--- src/rtl/fifo_arb_pkg.sv ---
// Shared types and default parameters for the FIFO write arbiter.
//   arb_state_t      : arbiter FSM state (IDLE, BURST)
//   DEF_*            : default values for the top-level parameters
package fifo_arb_pkg;

    typedef enum logic {
        IDLE  = 1'b0,
        BURST = 1'b1
    } arb_state_t;

    localparam int unsigned DEF_NUM_REQ   = 4;
    localparam int unsigned DEF_WIDTH     = 8;
    localparam int unsigned DEF_MAX_BURST = 4;

endpackage

--- src/rtl/fifo_wr_arbiter_rr_pick.sv ---
// Rotating-priority encoder: returns the first asserted request after i_last.
//   i_req   : request vector
//   i_last  : index with lowest priority; scan starts at i_last+1 and wraps
//   o_valid : at least one request asserted
//   o_idx   : index of the winning request (0 when o_valid=0)
module rr_pick #(
    parameter int unsigned NUM_REQ  = 4,
    parameter int unsigned ID_WIDTH = $clog2(NUM_REQ)
) (
    input  logic [NUM_REQ-1:0]  i_req,
    input  logic [ID_WIDTH-1:0] i_last,
    output logic                o_valid,
    output logic [ID_WIDTH-1:0] o_idx
);

    // Scan offsets 1..NUM_REQ so that i_last itself is checked last.
    always_comb begin
        int unsigned pos;
        logic [ID_WIDTH-1:0] w_pos;
        pos     = 0;
        w_pos   = '0;
        o_valid = 1'b0;
        o_idx   = '0;
        for (int unsigned k = 1; k <= NUM_REQ; k++) begin
            pos   = (32'(i_last) + k) % NUM_REQ;
            w_pos = ID_WIDTH'(pos);
            if (!o_valid && i_req[w_pos]) begin
                o_valid = 1'b1;
                o_idx   = w_pos;
            end
        end
    end

endmodule

--- src/rtl/fifo_wr_arbiter.sv ---
// Round-robin write arbiter sharing one FIFO write port among NUM_REQ sources,
// with bounded bursts and source tagging. Never writes while the FIFO is full.
//   clk, rst  : clock; synchronous active-low reset
//   req       : per-requester request, held with data until ack
//   req_data  : requester i data at [i*WIDTH +: WIDTH]
//   full      : FIFO full flag (combinational gate on writes)
//   ack       : one-hot grant, beat written this cycle
//   wr_en     : FIFO write enable (|ack)
//   wdata     : selected data, 0 when idle
//   wsrc      : source index of the write, 0 when idle
//   busy      : arbiter is inside a burst
module fifo_wr_arbiter
    import fifo_arb_pkg::*;
#(
    parameter int unsigned NUM_REQ   = DEF_NUM_REQ,
    parameter int unsigned WIDTH     = DEF_WIDTH,
    parameter int unsigned MAX_BURST = DEF_MAX_BURST,
    parameter int unsigned ID_WIDTH  = $clog2(NUM_REQ)
) (
    input  logic                     clk,
    input  logic                     rst,
    input  logic [NUM_REQ-1:0]       req,
    input  logic [NUM_REQ*WIDTH-1:0] req_data,
    input  logic                     full,
    output logic [NUM_REQ-1:0]       ack,
    output logic                     wr_en,
    output logic [WIDTH-1:0]         wdata,
    output logic [ID_WIDTH-1:0]      wsrc,
    output logic                     busy
);

    localparam int unsigned         BEAT_W   = $clog2(MAX_BURST + 1);
    localparam logic [ID_WIDTH-1:0] LAST_RST = ID_WIDTH'(NUM_REQ - 1);

    arb_state_t          r_state,  w_state_nxt;
    logic [ID_WIDTH-1:0] r_owner,  w_owner_nxt;
    logic [ID_WIDTH-1:0] r_last,   w_last_nxt;
    logic [BEAT_W-1:0]   r_beats,  w_beats_nxt;

    logic                w_locked;
    logic                w_write;
    logic [ID_WIDTH-1:0] w_cand;
    logic [ID_WIDTH-1:0] w_scan_last;
    logic                w_pick_valid;
    logic [ID_WIDTH-1:0] w_pick_idx;
    logic [NUM_REQ-1:0]  w_ack;
    logic [WIDTH-1:0]    w_wdata;
    logic [ID_WIDTH-1:0] w_wsrc;

    // A burst owner scans from itself, so an expired owner has lowest priority.
    assign w_scan_last = (r_state == BURST) ? r_owner : r_last;

    rr_pick #(
        .NUM_REQ  (NUM_REQ),
        .ID_WIDTH (ID_WIDTH)
    ) u_rr_pick (
        .i_req   (req),
        .i_last  (w_scan_last),
        .o_valid (w_pick_valid),
        .o_idx   (w_pick_idx)
    );

    // State register.
    always_ff @(posedge clk) begin
        if (!rst) begin
            r_state <= IDLE;
            r_owner <= '0;
            r_last  <= LAST_RST;
            r_beats <= '0;
        end else begin
            r_state <= w_state_nxt;
            r_owner <= w_owner_nxt;
            r_last  <= w_last_nxt;
            r_beats <= w_beats_nxt;
        end
    end

    // Grant selection, output mux and next-state.
    always_comb begin
        w_state_nxt = r_state;
        w_owner_nxt = r_owner;
        w_last_nxt  = r_last;
        w_beats_nxt = r_beats;
        w_ack       = '0;
        w_wdata     = '0;
        w_wsrc      = '0;

        w_locked = (r_state == BURST) && req[r_owner] && (r_beats < BEAT_W'(MAX_BURST));
        w_cand   = w_locked ? r_owner : w_pick_idx;
        // rst gating keeps every output quiet during reset.
        w_write  = rst && !full && (w_locked || w_pick_valid);

        if (w_write) begin
            w_wsrc = w_cand;
            for (int unsigned i = 0; i < NUM_REQ; i++) begin
                if (ID_WIDTH'(i) == w_cand) begin
                    w_ack[i] = 1'b1;
                    w_wdata  = req_data[i*WIDTH +: WIDTH];
                end
            end
        end

        case (r_state)
            IDLE: begin
                if (w_write) begin
                    if (MAX_BURST == 1) begin
                        w_last_nxt = w_cand;
                    end else begin
                        w_state_nxt = BURST;
                        w_owner_nxt = w_cand;
                        w_beats_nxt = BEAT_W'(1);
                    end
                end
            end
            BURST: begin
                if (w_locked) begin
                    // Stalled cycles (full) leave the beat count alone.
                    if (w_write) begin
                        w_beats_nxt = r_beats + BEAT_W'(1);
                    end
                end else begin
                    // Release; a same-cycle grant starts the next burst with no bubble.
                    w_last_nxt = r_owner;
                    if (w_write) begin
                        w_owner_nxt = w_cand;
                        w_beats_nxt = BEAT_W'(1);
                    end else begin
                        w_state_nxt = IDLE;
                        w_beats_nxt = '0;
                    end
                end
            end
            default: begin
                w_state_nxt = IDLE;
            end
        endcase
    end

    assign ack   = w_ack;
    assign wr_en = |w_ack;
    assign wdata = w_wdata;
    assign wsrc  = w_wsrc;
    assign busy  = rst && (r_state == BURST);

endmodule

--- config.mk ---
export PLATFORM = asap7
export DESIGN_NAME = fifo_wr_arbiter
export DESIGN_NICKNAME = d
export VERILOG_FILES = /design/src/rtl/fifo_arb_pkg.sv /design/src/rtl/fifo_wr_arbiter_rr_pick.sv /design/src/rtl/fifo_wr_arbiter.sv
export SDC_FILE = /design/constraint.sdc
export NUM_CORES = 1
export LEC_CHECK = 0
export CAP_MARGIN = 20
export CORE_MARGIN = 0.75
export CORE_UTILIZATION = 30
export CORNER = BC
export CTS_CLUSTER_SIZE = 20
export DETAILED_ROUTE_END_ITERATION = 10
export DONT_BUFFER_PORTS = 1
export PLACE_DENSITY = 0.45
export SLEW_MARGIN = 20
export SYNTH_ARGS = -nofsm -noshare
export SYNTH_HDL_FRONTEND = slang
export SYNTH_HIERARCHICAL = 1
export SYNTH_MINIMUM_KEEP_SIZE = 0
export SYNTH_SLANG_ARGS = --single-unit
export TNS_END_PERCENT = 30
--- constraint.sdc ---
# times in ps, capacitances in fF
create_clock -name clk -period 295 [get_ports clk]
set_input_delay 44.25 -clock clk [delete_from_list [all_inputs] [get_ports clk]]
set_output_delay 44.25 -clock clk [all_outputs]
set_load 10 [all_outputs]
# After elaboration in Yosys (flattened, before gate mapping)
# Index checks and enable logic that the tools add are counted.
totals:
  reg_bits: 8
  input_bits: 39
  output_inout_bits: 16
  elab_cells: 82
op_classes:
  add_sub_neg: 5
  order_cmp: 6
  eq_ne: 6
  mux: 42
  bitwise_logic: 2
  reduce_logical: 17
op_table:
  columns: ["operator", "n"]
  rows:
  - ["8-bit 2-to-1 mux", 5]
  - ["2-bit 2-to-1 mux", 9]
  - ["1-bit 2-to-1 mux", 16]
  - ["2-bit by 3-bit less-than comparator with 1-bit output, second input constant", 5]
  - ["1-bit binary-select mux with 2-bit select", 5]
  - ["3-bit 2-to-1 mux", 3]
  - ["1-bit logical AND", 8]
  - ["3-bit case mux with 2 select lines", 1]
  - ["2-bit by 1-bit adder with 2-bit output, second input constant", 2]
  - ["2-bit adder, second input constant", 2]
  - ["2-bit equality test, first input constant", 2]
  - ["1-bit logical NOT", 4]
  - ["4-bit 2-to-1 mux", 1]
  - ["2-bit inequality test, second input constant", 2]
  - ["2-bit case mux with 2 select lines", 1]
  - ["2-bit AND reduction", 2]
  - ["4-bit OR reduction", 1]
  - ["3-bit by 1-bit adder with 3-bit output, second input constant", 1]
  - ["3-bit less-than comparator, second input constant", 1]
  - ["3-bit by 2-bit inequality test with 1-bit output, second input constant", 1]
  - ["1-bit by 2-bit equality test with 1-bit output, first input constant", 1]
  - ["2-bit logical NOT", 1]
  - ["1-bit NOT", 2]
  - ["1-bit case mux with 2 select lines", 1]
  - ["1-bit logical OR", 1]

# Depth between registers and ports, before layout
# Gate-level depths: netlist (run 1).
depth:
  word_depth: 21
  mapped_depth: 13
  depth_no_buf: 11

# Cells and area by module
# The synthesis (run 1) kept the hierarchy.
by_module_without_submodules:
  columns: ["module", "n_inst", "cells_per_inst", "area_per_inst_um2", "seq_area_each_um2"]
  rows:
  - ["fifo_wr_arbiter", 1, 116, 13.589, 2.333]
  - ["rr_pick", 1, 16, 1.298, 0.000]

# Worst setup path before layout (run 1)
# OpenSTA, ideal clock, no wires.
synth_timing:
  kind: "register to output"
  from: "register r_state"
  to: "output port wdata[0]"
  arrival_time_ps: 265.4
  required_time_ps: 250.8
  path_slack_ps: -14.6
  path_stages_with_launch: 14
  n_path_buf: 2
  cell_sequence: "DFFHQNx1 -> BUFx3 -> NAND2x1 -> OA21x2 -> AND2x2 -> AO21x1 -> AO32x1 -> AO21x1 -> INVx1 -> AO221x1 -> BUFx3 -> OA211x2 -> AO21x1 -> AO22x2"
synth_between:
  elab_chain_cells: 21
  word_cells_on_any_way: 41
  cone_classes: "4 x add/sub; 3 x eq/ne; 23 x mux; 11 x reduce/logical"
synth_lines:
  columns: ["element", "line", "source"]
  rows:
  - ["start: declaration", "fifo_wr_arbiter.sv:35", "arb_state_t r_state, w_state_nxt;"]
  - ["start signal: assignment", "fifo_wr_arbiter.sv:71", "r_state <= w_state_nxt;"]
  - ["2-bit 2-to-1 mux (*)", "fifo_wr_arbiter.sv:51", "assign w_scan_last = (r_state == BURST) ? r_owner : r_last;"]
  - ["via w_scan_last[1]", "fifo_wr_arbiter.sv:43", "logic [ID_WIDTH-1:0] w_scan_last;"]
  - ["2-bit by 1-bit adder with 2-bit output", "fifo_wr_arbiter_rr_pick.sv:25", "pos = (32'(i_last) + k) % NUM_REQ;"]
  - ["1-bit binary-select mux with 2-bit select", "fifo_wr_arbiter_rr_pick.sv:27", "if (!o_valid && i_req[w_pos]) begin"]
  - ["1-bit 2-to-1 mux (implied by the code)", "fifo_wr_arbiter_rr_pick.sv:27", null]
  - ["1-bit 2-to-1 mux", "fifo_wr_arbiter_rr_pick.sv:27", null]
  - ["1-bit logical NOT", "fifo_wr_arbiter_rr_pick.sv:27", null]
  - ["1-bit logical AND", "fifo_wr_arbiter_rr_pick.sv:27", null]
  - ["[... 5 more ...]", null, null]
  - ["1-bit logical AND", "fifo_wr_arbiter_rr_pick.sv:27", null]
  - ["2-bit 2-to-1 mux (*)", "fifo_wr_arbiter_rr_pick.sv:27", null]
  - ["via w_pick_idx[0]", "fifo_wr_arbiter.sv:45", "logic [ID_WIDTH-1:0] w_pick_idx;"]
  - ["2-bit 2-to-1 mux (*)", "fifo_wr_arbiter.sv:89", "w_cand = w_locked ? r_owner : w_pick_idx;"]
  - ["2-bit logical NOT", "fifo_wr_arbiter.sv:96", "if (ID_WIDTH'(i) == w_cand) begin"]
  - ["8-bit 2-to-1 mux (3 in a row)", "fifo_wr_arbiter.sv:96", null]
  - ["8-bit 2-to-1 mux (*)", "fifo_wr_arbiter.sv:96", null]
  - ["8-bit 2-to-1 mux (*)", "fifo_wr_arbiter.sv:93", "if (w_write) begin"]
  - ["end: declaration", "fifo_wr_arbiter.sv:27", "output logic [WIDTH-1:0] wdata,"]
# Mark *: on every way through the listed nets, which the timed path passes. The rest lies on a longest branch. The select of a mux whose other input is x is not followed.

# Final worst setup path (run 1)
# Same ends and word-level chain as after synthesis.

==> flow_metrics.tcl, run 1 <==
set metrics [dict create \
    arrival_ps 286 \
    rsz0062_at_grt "yes" \
    layoutNonFillerInstCount 186 \
    clockRootBuffer "BUFx2" \
    ant_nets 0 \
    netlist_top_cells_area "DFFHQNx1, OA211x2, AO21x1" \
    maxCapViolCount 0 \
    die_area_um2 73.00 \
    drc 0 \
    cts_tree "built" \
    pwr-share-seq_pct 22.7 \
    fmax_mhz 3024 \
    clk_latency_ps 28 \
    synthArstFlopShare_pct 0 \
    setup_ws_ps -35.67 \
    p_total_uw 206.4 \
    crit_start "r_state" \
    p_clk_share_pct 13.2 \
    ff2ff_setup_slack_ps 43 \
    setup.worst_path.end_class "output port" \
    finish.utilization_pct 35.23 \
    placed_cells 182 \
    yosys_warnings 33 \
    rr_endpoint "r_beats[2]" \
    syn_nets 171 \
    p_leak_nw 9.918 \
    hold_depth 1 \
    cts-buffers-inserted 3 \
    final_max_slew_viol_count 0 \
    worstMarginPinSlew_ps 46.03 \
    gp_congestion 0.5854 \
    switching_power_uw 89.89 \
    synth_top_area_share_pct 15.67 \
    final-hold-violation-count 0 \
    fin_tns_setup_ps -356.5 \
    drive_above_1_share_pct 47.79 \
    port_buffers 0 \
    synthesis.area_um2 14.89 \
    yosysMostFrequentCell "AO21x1" \
    final_area_um2 16.69 \
    routedWlPerCell_um 1.914 \
    vias 1297 \
    crit_path_start_kind "flip-flop" \
    totalWireLength_um 356 \
    finalCriticalPeriod_ps 330.7 \
    nNetsFinal 177 \
    r2r_start "r_owner[0]" \
    synth.distinct_cells 28 \
    io_pins 55 \
    rr_worst_depth 8 \
    relSlewSlack_pct 85.61 \
    yosysSeqAreaShare_pct 15.67 \
    syn_inst 132 \
    synth.largest_area_cell "DFFHQNx1" \
    power.switching_fraction_pct 43.56 \
    avgViaCountPerCell 6.973 \
    crit_fanout 16 \
    required_ps 251 \
    path_clk_slew_ps 10 \
    ir_worst_vdd_uv 1381 \
    cts_max_level 1 \
    synth_common_cells "AO21x1, OA211x2, OA21x2" \
    die_x_um 8.544 \
    die_h_um 8.544 \
    coreArea_um2 47.39 \
    ys_ff_latch 8 \
    start_util_pct 31.42 \
    powerDensity_mw_per_mm2 12360 \
    violations "negative setup slack" \
    clock-sinks 8 \
    finClkSkew_ps 2.050 \
    grt-ovfl-total 0 \
    synth_ff_type "DFFHQNx1" \
    syn_to_final_growth_pct 12.15 \
    rows 25 \
    clockBufferDepth 2 \
    internal-power_uw 116.5 \
    pwr-share-comb_pct 64.1 \
    detailed_place_hpwl_um 291.4 \
    hold_buffers 0 \
    crit_end "wdata[0]" \
    hold_class "input pin to flip-flop" \
    syn_area_per_cell_um2 0.1128 \
    grt_max_degree 25 \
    detailedRoute.firstPassIterationCount 4 \
    path_class "flip-flop to output port" \
    drt_iter0_markers 17 \
    track_usage_pct 6.025 \
    status "finished, violations left" \
    n_antenna_cell 0 \
    fin_crit_sh_pct 112.1 \
    placed_area_um2 16.36 \
    grt_first_pass_wirelength_um 551 \
    setup-violations-final 13 \
    grt_pass1_vias 1258 \
]
-- cells in the final DEF, fill, tap and decap left out --
| cell type | count |
|---|---|
| AO221x1 | 2 |
| NOR2x1 | 1 |
| BUFx6f | 5 |
| OAI21x1 | 1 |
| OR3x1 | 1 |
| AND3x1 | 7 |
| BUFx2 | 3 |
| AOI22x1 | 1 |
| AO21x1 | 24 |
| AND2x4 | 2 |
| OA211x2 | 19 |
| OR4x1 | 3 |
| BUFx3 | 6 |
| NAND2x1 | 6 |
| DFFHQNx1 | 8 |
| AO32x1 | 1 |
| AO21x2 | 1 |
| BUFx4f | 1 |
| INVx2 | 1 |
| OA21x2 | 11 |
| AND2x2 | 6 |
| INVx1 | 10 |
| AOI211x1 | 1 |
| AO22x2 | 9 |
| AND3x2 | 1 |
| OR5x1 | 1 |
| AOI21x1 | 4 |
-- worst min-delay path by stage --
stage               startpoint    endpoint  slack [ps]
global placement           rst   r_last[1]          41
global route               rst   r_last[0]          10
detailed placement         rst   r_last[1]          41
floorplan           r_beats[1]  r_beats[1]          42
CTS                        rst   r_last[0]          11
finish                     rst   r_last[1]          12
-- cell families after synthesis --
kind of cell | count (synthesis) | synth area share, %
AO/OA/AOI/OAI | 74 | 54.85
buffers and inverters | 22 | 11.66
AND/OR/NAND/NOR | 28 | 17.83
flip-flops | 8 | 15.67
-- area by class of cell --
type / instances / area, um2
multi-input combinational: 102 / 10.82
fill: 249 / 30.69
timing repair buffer: 12 / 1.371
tap: 50 / 1.458
sequential: 8 / 2.333
inverter: 11 / 0.4957
clock buffer: 3 / 0.2187
-- layer usage --
metal	vias to the layer above	routed length, um	GRT usage [%]
M7	-	0	0
M6	0	0	0
M5	0	30	3.605
M4	34	46	2.546
M3	105	160	12.20
M2	648	119	11.13
M1	510	-	-
-- worst max-delay path: stages (launching register included) --
cell and delay, ps:
DFFHQNx1 44, NAND2x1 11, OA21x2 21, AND2x2 15
AO21x1 10, AO32x1 17, AO21x1 16, INVx1 6
AO221x1 24, BUFx6f 17, OA211x2 26, AO21x1 17
AO22x2 31
-- power by group through the flow --
stage | logic (mW) | registers, mW | clock network, mW
after floorplan | 0.124 | 0.0479 | 0
after global placement | 0.130 | 0.0480 | 0
after detailed placement | 0.131 | 0.0481 | 0
after CTS | 0.133 | 0.0469 | 0.0276
after global routing | 0.137 | 0.0470 | 0.0293
final | 0.132 | 0.0469 | 0.0272
-- through the flow --
stage	hold slack, ps	worst slack [ps]
2_1_floorplan	41.99	-12.39
3_3_place_gp	40.78	-1.978
3_5_place_dp	40.90	-5.607
4_1_cts	11.24	-35.18
5_1_grt	9.840	-44.73
6_report	11.63	-35.67
-- what timing repair did --
item | 4_1_cts | 5_1_grt
pin swaps | 8 | 2
gates resized for setup | 0 | 1
setup buffers | 1 | 0
endpoints found under the setup margin | 14 | 14
gates cloned | 0 | 0
-- registers in the layout, indices dropped and copies added (netlist names) --
signal   cells
r_beats      3
r_owner      2
r_last       2
r_state      1
Power figures use the tool's default switching activity.
==> run 2: changes to the inputs <==
ABC_AREA = 1   (was default)
==> run 2 against run 1 <==
The run still ends with negative setup slack unresolved. Sequential cell count unchanged. Final cell count increased by 83%. Combinational power increased to 4.3 times the previous value. Critical path type unchanged. Largest cell class unchanged.
==> flow_metrics.tcl, run 2 <==
set metrics [dict create \
    yosysSeqAreaShare_pct 8.840 \
    grt_max_degree 15 \
    arrival_ps 324 \
    nNetsFinal 312 \
    grt-ovfl-total 0 \
    drt_iter0_markers 21 \
    pwr-share-seq_pct 7.7 \
    pwr-share-comb_pct 87.3 \
    layout_common_cells "INVx1, NOR3x1, NOR2x1, BUFx3, AOI21x1" \
    rsz0062_at_grt "yes" \
    yosysMostFrequentCell "INVx1" \
    powerDensity_mw_per_mm2 20690 \
    setup-violations-final 15 \
    grt_first_pass_wirelength_um 857 \
    track_usage_pct 5.431 \
    clock-sinks 8 \
    vias 1794 \
    syn_nets 277 \
    layoutNonFillerInstCount 340 \
    crit_fanout 14 \
    detailedRoute.firstPassIterationCount 2 \
    coreArea_um2 85.76 \
    fin_tns_setup_ps -920.8 \
    synthesis.area_um2 26.39 \
    fmax_mhz 2718 \
    final-seq-area_um2 2.347 \
    worstMarginPinSlew_ps 69.21 \
    start_util_pct 30.77 \
    drive_above_1_share_pct 30.88 \
    relSlewSlack_pct 78.37 \
    routedWlPerCell_um 1.512 \
    final_max_slew_viol_count 0 \
    die_x_um 10.88 \
    p_leak_nw 18.16 \
    io_pins 55 \
    m3WireLength_um 239 \
    power.switching_fraction_pct 56.22 \
    finalCriticalPeriod_ps 368.0 \
    die_area_um2 118.4 \
    largest_register_ffs 3 \
    synth_common_cells "INVx1, NOR2x1, NOR3x1" \
    internal-power_uw 285.7 \
    netlist_top_cells_area "NOR3x1, NOR2x1, AOI21x1" \
    largest-register "r_beats" \
    synth.distinct_cells 25 \
    grt_pass1_vias 1782 \
    path_clk_slew_ps 13 \
    finClkSkew_ps 1.714 \
    layout_commonest_cell "INVx1" \
    m4_length_um 45 \
    wl_m2_um 210 \
    setup_ws_ps -72.97 \
    detailed_place_hpwl_um 456.9 \
    n_antenna_cell 0 \
    die_h_um 10.88 \
    syn_to_final_growth_pct 19.56 \
    ant_nets 0 \
    avgViaCountPerCell 5.276 \
    hold_buffers 0 \
    status "finished, violations left" \
    cts-buffers-inserted 3 \
    clockRootBuffer "BUFx2" \
    gp_congestion 0.5178 \
    yosys_warnings 33 \
    synth.largest_area_cell "NOR3x1" \
    synth_ff_type "DFFHQNx1" \
    violations "negative setup slack" \
    ir_worst_vdd_uv 4591 \
    maxCapViolCount 0 \
    clk_latency_ps 28 \
    crit_path_start_kind "flip-flop" \
    p_total_uw 652.7 \
    drc 0 \
    pre_cts_slack_ps -38.35 \
    placed_cells 333 \
    path_class "flip-flop to output port" \
    multi_input_area_um2 19.74 \
    switching_power_uw 367.0 \
    p_clk_share_pct 5.1 \
    synth_top_area_share_pct 19.45 \
    port_buffers 0 \
    clockBufferDepth 2 \
    cts_max_level 1 \
    totalWireLength_um 514 \
    syn_area_per_cell_um2 0.1109 \
    whs_ps 13.96 \
    ys_ff_latch 8 \
    rows 34 \
    setup.worst_path.end_class "output port" \
    fill_cells 440 \
    cts_tree "built" \
    hold_class "input pin to flip-flop" \
    largestRegisters "r_beats x3, r_last x2, r_owner x2" \
    final-hold-violation-count 0 \
    required_ps 251 \
    synthArstFlopShare_pct 0 \
    syn_inst 238 \
    fin_crit_sh_pct 124.7 \
]
-- run 2: cell count changes after synthesis, sizes merged, moves of 11 or more --
cell / delta
OA21: -11
OA211: -19
AOI21: +17
NOR3: +32
OAI21: +14
INV: +47
NOR2: +40
NAND2: +21
AO21: -22
-- run 2: power groups by stage --
stage,Clock [mW],Sequential [mW],Combinational (mW)
after floorplan,0,0.0510,0.477
after CTS,0.0338,0.0501,0.565
after global routing,0.0356,0.0503,0.597
final,0.0330,0.0500,0.570
after detailed placement,0,0.0513,0.555
after global placement,0,0.0513,0.556
-- run 2: layout make-up --
cell class                      instances  share of cell area (%)
Multi-Input combinational cell        161                   62.57
Clock buffer                            4                  0.9242
Sequential cell                         8                   7.440
Timing Repair Buffer                   41                   13.77
Inverter                               58                   9.011
Tap cell                               68                   6.285
-- run 2: kinds of logic after synthesis --
group / share of synthesized area [%]
XOR/XNOR: 1.271
flip-flops: 8.840
AO/OA/AOI/OAI: 19.83
AND/OR/NAND/NOR: 52.32
buffers and inverters: 17.73
-- run 2: worst max-delay path, cell delays in order, from the launching register on --
cell and delay [ps]:
DFFHQNx2 49, NOR2x2 12, AO21x2 26, BUFx6f 18, NOR2x2 10, BUFx3 14, OAI21x1 10, NAND2x1 16
NOR2x1 13, OAI21x1 13, INVx1 11, AOI21x1 13, BUFx6f 20, NOR3x1 18, NOR2x1 12, AOI21x1 28
-- run 2: worst paths after layout --
path / cells past startpoint / start / slack [ps] / end
max: 15 / r_state / -73 / wdata[3]
min: 2 / rst / 14 / r_owner[0]
max reg2reg: 15 / r_state / 22 / r_beats[2]
min reg2reg: 2 / r_last[1] / 47 / r_last[1]
-- run 2: what timing repair did --
| action | 4_1_cts | 5_1_grt |
|---|---|---|
| pin swaps | 4 | 7 |
| gates cloned | 0 | 1 |
| endpoints found under the setup margin | 15 | 15 |
| gates resized for setup | 9 | 1 |
| setup buffers | 0 | 2 |
-- run 2: metrics by stage --
stage                     util (%)  cell area, um2
after CTS                    36.48           31.29
final                        36.79           31.55
after global routing         36.79           31.55
after global placement       35.67           30.59
after detailed placement     35.67           30.59
after floorplan                  -           26.49
-- run 2: metal layers --
layer | part of all wire (%) | global-route usage (%) | up-vias
M4 | 8.8 | 1.907 | 22
M2 | 41 | 12.75 | 897
M5 | 3.5 | 1.428 | 0
M3 | 46 | 10.26 | 73
M1 | - | - | 802
M7 | 0 | 0 | -
M6 | 0 | 0 | 0
==> run 3: changes to the inputs <==
RECOVER_POWER = 100   (was default)
==> run 3 against run 2 <==
The flow still finishes with violations (negative setup slack). Clock-buffer cell count unchanged. Critical path depth unchanged. Global-route usage unchanged. Worst hold slack about the same. Final cell count unchanged. First-iteration DRC count down 9.5%. Via count down 0.22%. Power down 0.14%. Critical endpoint unchanged. Largest cell class unchanged.
==> flow_metrics.tcl, run 3 (same netlist as run 2, synthesis figures left out) <==
set metrics [dict create \
    die_h_um 10.88 \
    coreArea_um2 85.76 \
    setup.worst_path.end_class "output port" \
    required_ps 251 \
    cts-buffers-inserted 3 \
    totalWireLength_um 515 \
    die_area_um2 118.4 \
    grt_first_pass_wirelength_um 857 \
    crit_start "r_state" \
    powerDensity_mw_per_mm2 20720 \
    grt_pass1_vias 1782 \
    p_leak_nw 18.03 \
    layout_commonest_cell "INVx1" \
    die_x_um 10.88 \
    maxCapViolCount 0 \
    path_class "flip-flop to output port" \
    finish.utilization_pct 36.69 \
    finClkSkew_ps 1.714 \
    grt-ovfl-total 0 \
    hold_class "input pin to flip-flop" \
    grt_max_degree 15 \
    clockRootBuffer "BUFx2" \
    m4_length_um 45 \
    detailed_place_hpwl_um 456.9 \
    cts_max_level 1 \
    drt_iter0_markers 19 \
    r2r_start "r_state" \
    whs_ps 13.96 \
    final-hold-violation-count 0 \
    detailedRoute.firstPassIterationCount 2 \
    io_pins 55 \
    fin_crit_sh_pct 124.8 \
    drive_above_1_share_pct 30.15 \
    port_buffers 0 \
    track_usage_pct 5.431 \
    vias 1790 \
    wl_m2_um 210 \
    hold_buffers 0 \
    rsz0062_at_grt "yes" \
    arrival_ps 324 \
    rows 34 \
    m3WireLength_um 240 \
    drc 0 \
    violations "negative setup slack" \
    largestRegisters "r_beats x3, r_last x2, r_owner x2" \
    finalCriticalPeriod_ps 368.2 \
    clockBufferDepth 2 \
    setup-violations-final 15 \
    crit_fanout 14 \
    worstMarginPinSlew_ps 69.23 \
    largest-register "r_beats" \
    clk_latency_ps 28 \
    largest_register_ffs 3 \
    ant_nets 0 \
    crit_path_start_kind "flip-flop" \
    min_from "rst" \
    syn_to_final_growth_pct 19.23 \
    start_util_pct 30.77 \
    routedWlPerCell_um 1.515 \
    final_max_slew_viol_count 0 \
    path_clk_slew_ps 13 \
    fmax_mhz 2716 \
    status "finished, violations left" \
    relSlewSlack_pct 78.36 \
    layout_common_cells "INVx1, NOR3x1, NOR2x1, BUFx3, AOI21x1" \
    gp_congestion 0.5178 \
    ir_worst_vdd_uv 4590 \
    n_antenna_cell 0 \
    clock-sinks 8 \
    setup_ws_ps -73.16 \
    nNetsFinal 312 \
    avgViaCountPerCell 5.265 \
    cts_tree "built" \
]
## run 3: critical path, cell delays in order (launching register included)
cell,delay [ps]
DFFHQNx2,49
NOR2x2,12
AO21x2,26
BUFx6f,18
NOR2x2,10
BUFx3,14
OAI21x1,10
NAND2x1,16
NOR2x1,13
OAI21x1,13
INVx1,12
AOI21x1,13
BUFx6f,20
NOR3x1,18
NOR2x1,12
AOI21x1,28
## run 3: per-layer routing
layer	track usage (%)	share of wire, %	vias to the layer above
M4	1.907	8.7	22
M6	0	0	0
M5	1.428	3.5	0
M2	12.75	41	896
M1	-	-	802
M3	10.26	47	70
M7	0	0	-
## run 3: what timing repair did
action | CTS | global route
gates cloned | 0 | 1
gates resized for setup | 9 | 1
setup buffers | 0 | 2
endpoints found under the setup margin | 15 | 15
pin swaps | 4 | 7
## run 3: worst paths after layout
kind / end / slack (ps) / cells past startpoint
max: wdata[3] / -73 / 15
min: r_owner[0] / 14 / 2
max reg2reg: r_beats[1] / 12 / 16
min reg2reg: r_last[1] / 47 / 2
## run 3: where the power goes
| part | switching [mW] | leakage [nW] | total, mW | internal [mW] |
|---|---|---|---|---|
| Sequential | 0.00304 | 1.28 | 0.0500 | 0.0470 |
| Combinational | 0.348 | 16.6 | 0.569 | 0.220 |
| Clock | 0.0152 | 0.174 | 0.0330 | 0.0179 |
## run 3: per-stage QoR
step / worst slack, ps / area, um2 / setup TNS [ps] / total power, mW / cells
4_1_cts: -71.69 / 31.29 / -920.4 / 0.6488 / 337
3_5_place_dp: -38.35 / 30.59 / -449.5 / 0.6066 / 333
3_3_place_gp: -38.25 / 30.59 / -456.3 / 0.6076 / 333
2_1_floorplan: -53.12 / 26.49 / -615.7 / 0.5275 / 238
5_1_grt: -85.08 / 31.46 / -1157 / 0.6816 / 340
6_report: -73.16 / 31.46 / -937.3 / 0.6518 / 340
## run 3: cell type report
type                    instances  area [um2]
fillers                       442       54.30
multi-input cells             161       19.68
inverters                      58       2.829
clock buffers                   4      0.2916
repair buffers                 41       4.330
well taps                      68       1.983
flip-flops and latches          8       2.347
